**src/rtl/ball_engine.sv**
```systemverilog
// Ball physics for the pong datapath: fixed-point position and velocity, wall
// bounces, paddle deflection with progressive speed-up, goal detection and serve timing.
module ball_engine #(
  parameter int X_W          = 10,
  parameter int Y_W          = 10,
  parameter int FRAC_W       = 4,
  parameter int V_W          = 8,
  parameter int H_RES        = 640,
  parameter int V_RES        = 480,
  parameter int BORDER       = 10,
  parameter int BALL_SIDE    = 8,
  parameter int SERVE_FRAMES = 60,
  parameter int INIT_SPEED   = 16,
  parameter int SPEED_STEP   = 2,
  parameter int MAX_SPEED    = 64,
  parameter int HITS_PER_UP  = 4
) (
  input  logic             clk_i,
  input  logic             rst_ni,
  input  logic             game_en_i,
  input  logic             new_frame_i,
  input  logic [7:0]       rnd_i,
  input  logic             hit_left_i,
  input  logic             hit_right_i,
  output logic [X_W-1:0]   x_o,
  output logic [Y_W-1:0]   y_o,
  output logic [X_W-1:0]   right_o,
  output logic [Y_W-1:0]   bottom_o,
  output logic             goal_left_o,
  output logic             goal_right_o,
  output logic             serving_o,
  output logic [V_W-2:0]   speed_o
);

  localparam int PX_W  = X_W + FRAC_W;
  localparam int PY_W  = Y_W + FRAC_W;
  localparam int SP_W  = V_W - 1;
  localparam int SRV_W = $clog2(SERVE_FRAMES + 1);
  localparam int HIT_W = $clog2(HITS_PER_UP + 1);

  localparam logic [PX_W-1:0] CENTRE_X = PX_W'(((H_RES - BALL_SIDE) / 2) << FRAC_W);
  localparam logic [PY_W-1:0] CENTRE_Y = PY_W'(((V_RES - BALL_SIDE) / 2) << FRAC_W);
  localparam logic [SP_W-1:0] INIT_SP  = SP_W'(INIT_SPEED);
  localparam logic [V_W-1:0]  INIT_V   = V_W'(INIT_SPEED);

  // The move can never wrap only while one frame's step is smaller than the margin.
  if ((MAX_SPEED >> FRAC_W) >= BORDER) begin : g_bad_speed
    $error("ball_engine: MAX_SPEED >> FRAC_W must be below BORDER");
  end

  typedef enum logic [1:0] {
    ST_IDLE,
    ST_SERVE,
    ST_PLAY,
    ST_GOAL
  } state_e;

  state_e            state_q, state_d;
  logic [PX_W-1:0]   pos_x_q, pos_x_d;
  logic [PY_W-1:0]   pos_y_q, pos_y_d;
  logic [V_W-1:0]    vx_q, vx_d;
  logic [V_W-1:0]    vy_q, vy_d;
  logic [SP_W-1:0]   speed_q, speed_d;
  logic [HIT_W-1:0]  hit_cnt_q, hit_cnt_d;
  logic [SRV_W-1:0]  srv_cnt_q, srv_cnt_d;
  logic              hit_l_q, hit_l_d, hit_l_prev_q, hit_l_prev_d;
  logic              hit_r_q, hit_r_d, hit_r_prev_q, hit_r_prev_d;
  logic              goal_l_q, goal_l_d, goal_r_q, goal_r_d;
  logic              serving_q, serving_d;
  logic [X_W-1:0]    right_q, right_d;
  logic [Y_W-1:0]    bottom_q, bottom_d;

  logic [X_W-1:0]    x_int;
  logic [Y_W-1:0]    y_int;
  logic              edge_l, edge_r, hit_one;
  logic [V_W-1:0]    hit_vy_mag, speed_sum;
  logic [SP_W-1:0]   speed_up;
  logic [HIT_W-1:0]  hit_cnt_inc;
  logic              goal_l_det, goal_r_det, wall_top, wall_bot;

  assign x_int = pos_x_q[PX_W-1:FRAC_W];
  assign y_int = pos_y_q[PY_W-1:FRAC_W];

  // Edges come from the registered inputs, so a simultaneous left/right edge cancels.
  assign edge_l  = hit_l_q & ~hit_l_prev_q;
  assign edge_r  = hit_r_q & ~hit_r_prev_q;
  assign hit_one = edge_l ^ edge_r;

  assign hit_vy_mag  = V_W'(rnd_i[6:5]) * V_W'(SPEED_STEP) + V_W'(2);
  assign speed_sum   = {1'b0, speed_q} + V_W'(SPEED_STEP);
  assign speed_up    = (speed_sum > V_W'(MAX_SPEED)) ? SP_W'(MAX_SPEED) : speed_sum[SP_W-1:0];
  assign hit_cnt_inc = hit_cnt_q + HIT_W'(1);

  assign goal_l_det = x_int < X_W'(BORDER);
  assign goal_r_det = ({1'b0, x_int} + (X_W+1)'(BALL_SIDE)) > (X_W+1)'(H_RES - BORDER);
  assign wall_top   = y_int < Y_W'(BORDER);
  assign wall_bot   = ({1'b0, y_int} + (Y_W+1)'(BALL_SIDE)) > (Y_W+1)'(V_RES - BORDER);

  // NOTE: every _d gets its hold value before the case; a path that skips an
  // assignment would otherwise infer a latch.
  always_comb begin
    state_d      = state_q;
    pos_x_d      = pos_x_q;
    pos_y_d      = pos_y_q;
    vx_d         = vx_q;
    vy_d         = vy_q;
    speed_d      = speed_q;
    hit_cnt_d    = hit_cnt_q;
    srv_cnt_d    = srv_cnt_q;
    hit_l_d      = hit_left_i;
    hit_r_d      = hit_right_i;
    hit_l_prev_d = hit_l_q;
    hit_r_prev_d = hit_r_q;
    goal_l_d     = 1'b0;
    goal_r_d     = 1'b0;

    unique case (state_q)
      ST_IDLE: begin
        pos_x_d   = CENTRE_X;
        pos_y_d   = CENTRE_Y;
        vx_d      = '0;
        vy_d      = '0;
        state_d   = ST_SERVE;
        srv_cnt_d = SRV_W'(SERVE_FRAMES);
      end

      ST_SERVE: begin
        if (new_frame_i) begin
          if (srv_cnt_q == '0) begin
            state_d   = ST_PLAY;
            vx_d      = rnd_i[0] ? (V_W'(0) - INIT_V) : INIT_V;
            vy_d      = rnd_i[4] ? (V_W'(0) - V_W'(rnd_i[3:1])) : V_W'(rnd_i[3:1]);
            hit_cnt_d = '0;
          end else begin
            srv_cnt_d = srv_cnt_q - SRV_W'(1);
          end
        end
      end

      ST_PLAY: begin
        if (hit_one) begin
          vx_d = edge_l ? {1'b0, speed_q} : (V_W'(0) - {1'b0, speed_q});
          vy_d = vy_q[V_W-1] ? (V_W'(0) - hit_vy_mag) : hit_vy_mag;
          if (hit_cnt_inc == HIT_W'(HITS_PER_UP)) begin
            hit_cnt_d = '0;
            speed_d   = speed_up;
          end else begin
            hit_cnt_d = hit_cnt_inc;
          end
        end

        if (new_frame_i) begin
          if (goal_l_det || goal_r_det) begin
            state_d  = ST_GOAL;
            goal_l_d = goal_l_det;
            goal_r_d = goal_r_det & ~goal_l_det;
          end else begin
            if ((wall_top && vy_d[V_W-1]) || (wall_bot && !vy_d[V_W-1] && vy_d != '0)) begin
              vy_d = V_W'(0) - vy_d;
            end
            pos_x_d = pos_x_q + {{(PX_W-V_W){vx_d[V_W-1]}}, vx_d};
            pos_y_d = pos_y_q + {{(PY_W-V_W){vy_d[V_W-1]}}, vy_d};
          end
        end
      end

      ST_GOAL: begin
        state_d   = ST_SERVE;
        srv_cnt_d = SRV_W'(SERVE_FRAMES);
        pos_x_d   = CENTRE_X;
        pos_y_d   = CENTRE_Y;
        vx_d      = '0;
        vy_d      = '0;
        speed_d   = INIT_SP;
      end

      default: state_d = ST_IDLE;
    endcase

    if (!game_en_i) begin
      state_d   = ST_IDLE;
      pos_x_d   = CENTRE_X;
      pos_y_d   = CENTRE_Y;
      vx_d      = '0;
      vy_d      = '0;
      speed_d   = INIT_SP;
      hit_cnt_d = '0;
      srv_cnt_d = '0;
      goal_l_d  = 1'b0;
      goal_r_d  = 1'b0;
    end

    serving_d = (state_d == ST_SERVE);
    right_d   = pos_x_d[PX_W-1:FRAC_W] + X_W'(BALL_SIDE);
    bottom_d  = pos_y_d[PY_W-1:FRAC_W] + Y_W'(BALL_SIDE);
  end

  // NOTE: sequential state uses non-blocking assignments only, so every flop
  // samples the pre-edge values regardless of statement order.
  always_ff @(posedge clk_i or negedge rst_ni) begin
    if (!rst_ni) begin
      state_q      <= ST_IDLE;
      pos_x_q      <= CENTRE_X;
      pos_y_q      <= CENTRE_Y;
      vx_q         <= '0;
      vy_q         <= '0;
      speed_q      <= INIT_SP;
      hit_cnt_q    <= '0;
      srv_cnt_q    <= '0;
      hit_l_q      <= 1'b0;
      hit_l_prev_q <= 1'b0;
      hit_r_q      <= 1'b0;
      hit_r_prev_q <= 1'b0;
      goal_l_q     <= 1'b0;
      goal_r_q     <= 1'b0;
      serving_q    <= 1'b0;
      right_q      <= CENTRE_X[PX_W-1:FRAC_W] + X_W'(BALL_SIDE);
      bottom_q     <= CENTRE_Y[PY_W-1:FRAC_W] + Y_W'(BALL_SIDE);
    end else begin
      state_q      <= state_d;
      pos_x_q      <= pos_x_d;
      pos_y_q      <= pos_y_d;
      vx_q         <= vx_d;
      vy_q         <= vy_d;
      speed_q      <= speed_d;
      hit_cnt_q    <= hit_cnt_d;
      srv_cnt_q    <= srv_cnt_d;
      hit_l_q      <= hit_l_d;
      hit_l_prev_q <= hit_l_prev_d;
      hit_r_q      <= hit_r_d;
      hit_r_prev_q <= hit_r_prev_d;
      goal_l_q     <= goal_l_d;
      goal_r_q     <= goal_r_d;
      serving_q    <= serving_d;
      right_q      <= right_d;
      bottom_q     <= bottom_d;
    end
  end

  assign x_o          = x_int;
  assign y_o          = y_int;
  assign right_o      = right_q;
  assign bottom_o     = bottom_q;
  assign goal_left_o  = goal_l_q;
  assign goal_right_o = goal_r_q;
  assign serving_o    = serving_q;
  assign speed_o      = speed_q;

endmodule

```
**config.mk**
```make
export PLATFORM = ihp-sg13g2
export DESIGN_NAME = ball_engine
export DESIGN_NICKNAME = d
export VERILOG_FILES = /design/src/rtl/ball_engine.sv
export SDC_FILE = /design/constraint.sdc
export NUM_CORES = 1
export LEC_CHECK = 0
export BUFFER_PORTS_ARGS = -buffer_cell sg13g2_buf_2
export CORE_UTILIZATION = 25
export CTS_BUF_LIST = sg13g2_buf_4
export DETAILED_ROUTE_END_ITERATION = 8
export GPL_TIMING_DRIVEN = 0
export PLACE_DENSITY = 0.44
export SETUP_SLACK_MARGIN = 0.1
export SLEW_MARGIN = 20
export SYNTH_ARGS = -nofsm -noshare
export SYNTH_HDL_FRONTEND = slang
export SYNTH_SLANG_ARGS = --single-unit
```
**constraint.sdc**
```tcl
create_clock -name clk_i -period 3.5 [get_ports clk_i]
set_input_delay 0.7 -clock clk_i [delete_from_list [all_inputs] [get_ports clk_i]]
set_output_delay 0.7 -clock clk_i [all_outputs]
set_load 0.05 [all_outputs]
```
==> flow_summary.ini, run 1 <==
[timing]
hold_viol = 0
setup_viol = 0
fin_ws_ns = 0.305
setup_tns_ns = 0
holdWs_ns = 0.223
worstMarginPinSlew_ns = 0.420
fmax_mhz = 313
drv_slew = 0
slew_headroom_pct = 83.3
final.min_clock_period_ns = 3.19
drv_fanout = 1
clock_skew_ns = 0.0112
finalCritPeriodShare_pct = 91.3
rsz0062_at_grt = false

[final_layout]
num-nets-final = 928
fin_area_um2 = 12000
drive_above_1_share_pct = 12.9
multi_input_area_um2 = 5630
synthToLayoutAreaGrowth_pct = 12.3
fillers = 2973
antenna_cells = 0
regArea_um2 = 4020
final_cells = 926
fin_util_pct = 28.6

[power]
power.total_mw = 2.03
p_leak_nw = 1900
power-per-cell-area_nw_per_um2 = 168
ir_worst_vdd_uv = 3490

[detailed_routing]
num_vias = 5657
wl_metal3_um = 13300
dr_wl_metal4_um = 257
wl_um = 27000
first_iter_violations = 296
metal2_length_um = 13500
drc = 0
via_per_inst = 6.11
wire_per_inst_um = 29.2
ant_nets = 0
drt_first_pass_iters = 4

[cts]
clock_latency_ns = 0.31
cts.sinks = 82
clock_path_buffers = 2
htree_levels = 4
cts_buffers = 17
clkTransAtPathRegs_ns = 0.05
cts_tree = done
root_buffer = buf_4

[worst_setup_path]
crit_path_max_fanout = 8
critical_path_class = reg -> reg
critPathLaunchType = flip-flop
cp_top_family = buffers and inverters
endpoint_kind = flip-flop
crit_start = vy_q[7]
path_cells = buf_4 > buf_1 > inv_1 > nor4_2 > buf_2 > o21ai_1 > xor2_1 > a221oi_1 > nor4_2 > a22oi_1 > buf_8 > buf_4 > mux2_1 > a22oi_1 > nand4_1 > buf_4 > nor4_2 > buf_1 > a21oi_1
cp_slowest_cell = nor4_2
cp_num_buf_inv = 8
arrival_ns = 3.37
required_ns = 3.68
cpPeakStageDelay_ns = 0.28
r2r_start = vy_q[7]

[yosys]
syn_area_per_cell_um2 = 13.7
yosysWarnings = 1
ys_seq_area_share_pct = 37.5
synthesis.nets = 794
synth.distinct_cells = 38
synth_cells = 780
syn_area_um2 = 10700
ys_ff_latch = 82
synthFlopType = dfrbpq_1

[global_route]
grt_antenna_before_repair = 0
grt_usage_pct = 6.22
grt_max_degree = 17
first_global_vias = 5867
grt-ovfl-total = 0
grt_pass1_wl_um = 41100

[floorplan]
core_um2 = 42100
start_util_pct = 25.5
die_x_um = 242
die_area_um2 = 58600
io_pins = 64
taps = 0
rows = 54
die_y_um = 242

[place]
post-place-ws_ns = -0.500
gp_congestion = 0.473
placed_cells_incl_taps = 883
placed_cell_area_um2 = 11600
hpwl_um = 20900
port_buffers = 59

[worst_hold_path]
hold_path.class = reg -> reg
hp-start = hit_l_prev_d

[job]
maxCapViolCount = 0

[outcome]
violations = fanout limit
status = finished, violations left
-- flip-flops by register name, summed over array words and instances (netlist names), 6 cells and up --
| signal | count |
|---|---|
| vx_q | 8 |
| speed_o | 6 |
| bottom_o | 10 |
| pos_y_q | 11 |
| pos_x_q | 11 |
| right_o | 10 |
| srv_cnt_q | 6 |
| vy_q | 8 |
-- where the power goes --
| group | switching, mW | total [mW] | internal [mW] |
|---|---|---|---|
| clock network | 0.259 | 0.450 | 0.190 |
| registers | 0.00940 | 1.30 | 1.29 |
| logic | 0.181 | 0.277 | 0.0961 |
-- cell usage in the layout, fill, tap and decap left out, types with 2 or more instances in the layout --
cell type  Yosys  routed
buf_1         64     111
nand2_1       85      85
o21ai_1       84      84
dfrbpq_1      82      82
buf_2          6      70
inv_1         53      67
nor2_1        55      55
a21oi_1       42      41
buf_4         12      33
nand3_1       33      33
nor3_1        31      30
xnor2_1       28      28
a22oi_1       21      21
mux2_1        19      19
and2_1        18      18
a21o_1        18      18
nor2b_1       14      14
xor2_1        14      14
nand2b_1      13      13
a221oi_1      13      13
nand4_1       13      13
or2_1         11      11
nor4_1         9       9
and3_1         9       9
nand3b_1       7       7
or3_1          5       5
and4_1         3       3
or4_1          3       3
nor4_2         3       3
mux2_2         3       3
buf_8          2       2
-- cells in the mapped netlist (7+ instances only) --
cell type  number  area [µm²]
nor2b_1        14         127
nor3_1         31         281
nor2_1         55         399
nand2b_1       13         118
buf_1          64         464
and3_1          9         114
nand3b_1        7        88.9
a21o_1         18         229
a21oi_1        42         381
a22oi_1        21         228
a221oi_1       13         189
nand4_1        13         142
o21ai_1        84         762
mux2_1         19         345
inv_1          53         288
or2_1          11        99.8
and2_1         18         163
xnor2_1        28         406
nand2_1        85         617
buf_4          12         174
nor4_1          9        98.0
xor2_1         14         203
nand3_1        33         299
dfrbpq_1       82        4020
-- cells by family after synthesis --
logic type	count (synthesis)	synth area share [%]
AND/OR/NAND/NOR	316	26.2
AO/OA/AOI/OAI	178	16.7
buffers and inverters	139	10.1
flip-flops	82	37.5
XOR/XNOR	42	5.69
multiplexers	22	3.77
other	1	0.0677
-- per-layer routing --
metal | track usage [%] | up-vias | part of all wire (%)
Metal5 | 0 | - | 0
Metal4 | 0 | 0 | 0.95
Metal3 | 11.2 | 67 | 49
Metal2 | 13.8 | 2609 | 50
Metal1 | - | 2981 | -
-- final cells by class --
cell class	count	area share, %
multi-input combinational	558	46.8
sequential	82	33.4
timing repair buffer	115	8.12
buffer	85	6.54
inverter	54	2.46
clock buffer	17	2.05
clock inverter	14	0.633
tie	1	0.0603
-- worst reg2reg max path: stages, from the launching register on --
cell and delay, ns:
dfrbpq_1 0.18, buf_4 0.08, buf_1 0.18, inv_1 0.18, nor4_2 0.22, buf_2 0.18, o21ai_1 0.14, xor2_1 0.20
a221oi_1 0.15, nor4_2 0.28, a22oi_1 0.21, buf_8 0.13, buf_4 0.10, mux2_1 0.13, a22oi_1 0.10, nand4_1 0.14
buf_4 0.12, nor4_2 0.19, buf_1 0.11, a21oi_1 0.03
-- what timing repair did --
action | CTS | global route
setup buffers | 5 | 7
pin swaps | 3 | 8
endpoints found under the setup margin | 19 | 8
resized for setup | 3 | 8
hold buffers | 0 | 0
-- path summary, 6_finish.rpt --
check                           slack, ns      endpoint  cells past startpoint
worst min register to register       0.22  hit_l_prev_q                      0
worst max register to register       0.31   bottom_o[8]                     19
min in group asynchronous            0.94    right_o[7]                      3
worst min-delay path                 0.22  hit_l_prev_q                      0
worst max-delay path                 0.31   bottom_o[8]                     19
max in group asynchronous            2.17       vx_q[0]                      4
Note: power is estimated with default switching activity, not from simulation.
==> run 2: changes to the inputs <==
Settings changed: ABC_AREA set to 1.
==> flow_summary.ini, run 2 <==
[outcome]
status = finished, violations left
violations = fanout limit

[detailed_routing]
first_iter_violations = 188
wl_um = 22900
drc = 0
ant_nets = 0
wire_per_inst_um = 25.6
num_vias = 4909
via_per_inst = 5.49
drt_first_pass_iters = 4

[yosys]
ys_seq_area_share_pct = 42.1
synth_xor_area_share_pct = 7.00
synth_top_area_share_pct = 42.1
synth_mux_area_share_pct = 0
yosys.area_share.simple_pct = 24.6
synth.distinct_cells = 30
yosys.area.top_type = dfrbpq_1
syn_area_um2 = 9530
synth_compound_area_share_pct = 15.9
syn_area_per_cell_um2 = 13.0
synth.most_common_cell = nand2_1
yosysWarnings = 1
ys_top_cells_by_area = dfrbpq_1 42%, nand2_1 9.2%, o21ai_1 8.2%, inv_1 6.6%, xnor2_1 5.2%
ys_ff_latch = 82
synthFlopType = dfrbpq_1
synth_comb_area_leader = simple AND/OR/NAND/NOR gates
synthTopCellsByCount = 121 x nand2_1, 115 x inv_1, 86 x o21ai_1
synthesis.nets = 748
synth_cells = 734

[cts]
cts_tree = done
htree_levels = 4
clock_latency_ns = 0.31
cts_hold_buffers = 0
cts_buffers = 17
clock_path_buffers = 2
clkTransAtPathRegs_ns = 0.05
cts.sinks = 82
root_buffer = buf_4

[final_layout]
antenna_cells = 0
layout_commonest_cell = inv_1
final_cells = 894
drive_above_1_share_pct = 13.5
num-nets-final = 896
reg.largest.list = pos_x_q (11), pos_y_q (11)
synthToLayoutAreaGrowth_pct = 15.5
fillers = 2629
final_cell_mix = 128 x inv_1, 117 x nand2_1, 105 x buf_1
fin_util_pct = 29.3

[power]
power.total_mw = 2.36
pwr-share-comb_pct = 22.8
power-per-cell-area_nw_per_um2 = 214
switchingPower_mw = 0.620
p_int_mw = 1.74
p_leak_nw = 1690
ir_worst_vdd_uv = 3090
clkPwrFrac_pct = 18.2
switching_share_pct = 26.3
pwr-share-seq_pct = 59.0

[worst_setup_path]
required_ns = 3.70
cp_slowest_cell = xor2_1
crit_end = bottom_o[9]
ff2ff_setup_slack_ns = 0.32
arrival_ns = 3.45
reg2reg_depth = 35
critPathLaunchType = input pin
critical_path_class = in -> reg
crit_start = rnd_i[5]
crit_path_max_fanout = 4
endpoint_kind = flip-flop
crit_top_cell = buf_1
cpPeakStageDelay_ns = 0.20
r2r_start = hit_l_prev_d
r2r-end = bottom_o[9]

[floorplan]
die_area_um2 = 53000
die_x_um = 230
start_util_pct = 25.4
io_pins = 64
taps = 0
die_y_um = 230
core_um2 = 37600
rows = 51

[global_route]
grt.metal2_usage_pct = 12.9
grt_antenna_before_repair = 0
grt_usage_pct = 5.89
top_usage_layer = Metal2
grt-ovfl-total = 0
grt_pass1_wl_um = 34700
grt_max_degree = 17
globalRoutemetal3Util_pct = 10.8
grtUsagemetal4_pct = 0
first_global_vias = 5129

[timing]
clock_skew_ns = 0.00696
setup_tns_ns = 0
rsz0062_at_grt = true
finalCritPeriodShare_pct = 92.9
fin_ws_ns = 0.249
setup_viol = 0
slew_headroom_pct = 82.5
hold_viol = 0
final.min_clock_period_ns = 3.25
fmax_mhz = 308
drv_fanout = 1
drv_slew = 0
worstMarginPinSlew_ns = 0.440

[place]
placed_cells_incl_taps = 829
hpwl_um = 17900
post-place-ws_ns = -0.213
gp_congestion = 0.477
port_buffers = 61

[worst_hold_path]
hold_depth = 0
hold_path.class = reg -> reg

[job]
maxCapViolCount = 0
run 2: cell count changes after synthesis, sizes merged, moves of 10 or more:
cell	before	now
inv	54	117
nand2	85	138
buf	85	44
mux2	22	0
nor3	31	11
and2	18	4
or2	12	0
a22oi	21	10
nor2b	14	3
a221oi	13	3
run 2: repair_timing:
item | CTS | global route
setup endpoints to repair | 5 | 16
gates resized for setup | 3 | 19
setup buffers | 12 | 22
hold endpoints to repair | 0 | 0
pin swaps | 2 | 18
run 2: per-stage QoR:
stage          cell area, µm²  hold WS (ns)
4_1_cts                 10700         0.223
5_1_grt                 11000         0.241
3_3_place_gp            10100         0.215
6_report                11000         0.220
2_1_floorplan            9530         0.203
3_5_place_dp            10300         0.210
run 2: worst max-delay path: cells and delay by family:
family	cells	cell delay, ns
simple gates	16	1.38
compound gates	3	0.32
xor+xnor	2	0.31
buf+inv	11	0.75
run 2: area by class of cell:
type | instances | area (µm²) | share of cell area, %
inverter | 117 | 646 | 5.87
sequential | 82 | 4020 | 36.5
multi-input combinational | 490 | 4560 | 41.4
clock buffer | 17 | 247 | 2.24
timing repair buffer | 129 | 1110 | 10.1
clock inverter | 14 | 76.2 | 0.692
buffer | 44 | 336 | 3.05
tie | 1 | 7.26 | 0.0659
run 2: power groups by stage:
stage,Sequential [mW],Clock [mW],Combinational (mW)
2_1_floorplan,1.42,0,0.334
3_3_place_gp,1.41,0,0.490
3_5_place_dp,1.41,0,0.505
4_1_cts,1.39,0.449,0.523
5_1_grt,1.40,0.490,0.599
6_report,1.39,0.430,0.537
run 2: logic make-up after synthesis:
family,count (synthesis)
other,1
AND/OR/NAND/NOR,285
AO/OA/AOI/OAI,159
XOR/XNOR,46
flip-flops,82
buffers and inverters,161
run 2: layer usage:
metal,vias up,wire [µm]
Metal1,2702,-
Metal5,-,0
Metal4,0,273
Metal2,2168,11400
Metal3,39,11200
run 2: how the worst min path moves through the flow:
| stage | from | endpoint |
|---|---|---|
| floorplan | hit_r_prev_d | hit_r_prev_q |
| global placement | hit_r_prev_d | hit_r_prev_q |
| detailed placement | hit_r_prev_d | hit_r_prev_q |
| CTS | hit_r_prev_d | hit_r_prev_q |
| global route | hit_r_prev_d | hit_r_prev_q |
| finish | hit_r_prev_d | hit_r_prev_q |
==> run 3: changes to the inputs <==
Clock period 3.5 ns to 3.1 ns, I/O delays scaled along.
==> flow_summary.ini, run 3 (synthesis gave the netlist of run 2 again) <==
[place]
post-place-ws_ns = -0.521
hpwl_um = 17900
port_buffers = 61
placed_cells_incl_taps = 828
gp_congestion = 0.476

[final_layout]
reg.largest.list = pos_x_q (11), pos_y_q (11)
synthToLayoutAreaGrowth_pct = 24.0
layout_commonest_cell = buf_1
final_cell_mix = 179 x buf_1, 123 x inv_1, 108 x nand2_1
fin_util_pct = 31.5
final_cells = 986
antenna_cells = 0
regArea_um2 = 4020
drive_above_1_share_pct = 17.1
multi_input_area_um2 = 4660
fillers = 2634
num-nets-final = 988

[cts]
htree_levels = 4
cts.sinks = 82
clkTransAtPathRegs_ns = 0.05
cts_hold_buffers = 0
cts_tree = done
cts_buffers = 17
clock_path_buffers = 2
root_buffer = buf_4
clock_latency_ns = 0.31

[worst_setup_path]
arrival_ns = 3.44
crit_end = pos_y_q[3]
cp_top_family = buffers and inverters
cp.depth = 38
required_ns = 3.29
crit_top_cell = buf_1
cp_slowest_cell = nand3_1
endpoint_kind = flip-flop
r2r_start = hit_r_prev_d
critPathLaunchType = input pin
critical_path_class = in -> reg
cpPeakStageDelay_ns = 0.14
crit_path_max_fanout = 6
r2r-end = pos_y_q[3]
reg2reg_depth = 40
crit_start = rnd_i[5]
cp_num_buf_inv = 20
ff2ff_setup_slack_ns = -0.14

[timing]
finalCritPeriodShare_pct = 105
clock_skew_ns = 0.0121
fmax_mhz = 307
drv_slew = 0
worstMarginPinSlew_ns = 0.476
setup_viol = 8
slew_headroom_pct = 81.0
final.min_clock_period_ns = 3.26
hold_viol = 0
rsz0062_at_grt = true
fin_ws_ns = -0.156
drv_fanout = 1

[job]
maxCapViolCount = 0

[detailed_routing]
via_per_inst = 5.47
ant_nets = 0
wl_um = 24500
first_iter_violations = 257
num_vias = 5396
wire_per_inst_um = 24.9
drc = 0
drt_first_pass_iters = 5

[floorplan]
die_y_um = 230
rows = 51
io_pins = 64
die_x_um = 230
taps = 0
core_um2 = 37600
start_util_pct = 25.4
die_area_um2 = 53000

[power]
p_leak_nw = 1630
power-per-cell-area_nw_per_um2 = 227
ir_worst_vdd_uv = 4170
power.total_mw = 2.68

[outcome]
status = finished, violations left
violations = fanout limit, setup timing

[worst_hold_path]
hold_path.class = reg -> reg

[global_route]
grt_antenna_before_repair = 0
grt_usage_pct = 6.20
grt-ovfl-total = 0
grt_max_degree = 17
grt_pass1_wl_um = 36600
first_global_vias = 5464
-- run 3: cell types whose count changed in the layout (fill, tap and decap cells not counted), sizes merged --
cell,change
buf,+92
-- run 3: stage by stage --
stage               TNS, ns  hold slack, ns  cell area, µm²
finish               -0.789           0.225           11800
global route          -3.35           0.239           11800
CTS                       0           0.225           11400
detailed placement    -5.24           0.212           10300
global placement      -3.52           0.215           10100
floorplan                 0           0.203            9530
-- run 3: what timing repair did --
item | CTS | global route
endpoints found under the hold margin | 0 | 0
gates resized for setup | 20 | 50
pin swaps | 19 | 30
setup buffers | 98 | 29
setup endpoints to repair | 30 | 24
gates cloned | 0 | 0
-- run 3: layer usage --
metal | global-route usage (%) | up-vias | wire length [µm]
Metal1 | - | 2883 | -
Metal2 | 14.1 | 2390 | 12200
Metal3 | 10.6 | 121 | 11400
Metal4 | 0.429 | 2 | 908
Metal5 | 0 | - | 43
-- run 3: worst min path at each step --
stage	from	to	slack (ns)	depth (start not counted)
after global routing	hit_r_prev_d	hit_r_prev_q	0.24	0
after CTS	hit_r_prev_d	hit_r_prev_q	0.23	0
after detailed placement	hit_r_prev_d	hit_r_prev_q	0.21	0
after global placement	hit_r_prev_d	hit_r_prev_q	0.22	0
after floorplan	hit_r_prev_d	hit_r_prev_q	0.20	0
final	hit_r_prev_d	hit_r_prev_q	0.23	0
-- run 3: final cells by class --
class	instances	share of cell area (%)
buffer	44	2.86
sequential	82	34.0
multi-input combinational	490	39.5
clock buffer	17	2.09
tie	1	0.0614
timing repair buffer	221	15.3
clock inverter	14	0.645
inverter	117	5.54
-- run 3: power by group --
group / switching, mW / internal (mW)
Sequential: 0.0304 / 1.54
Combinational: 0.408 / 0.210
Clock: 0.277 / 0.214
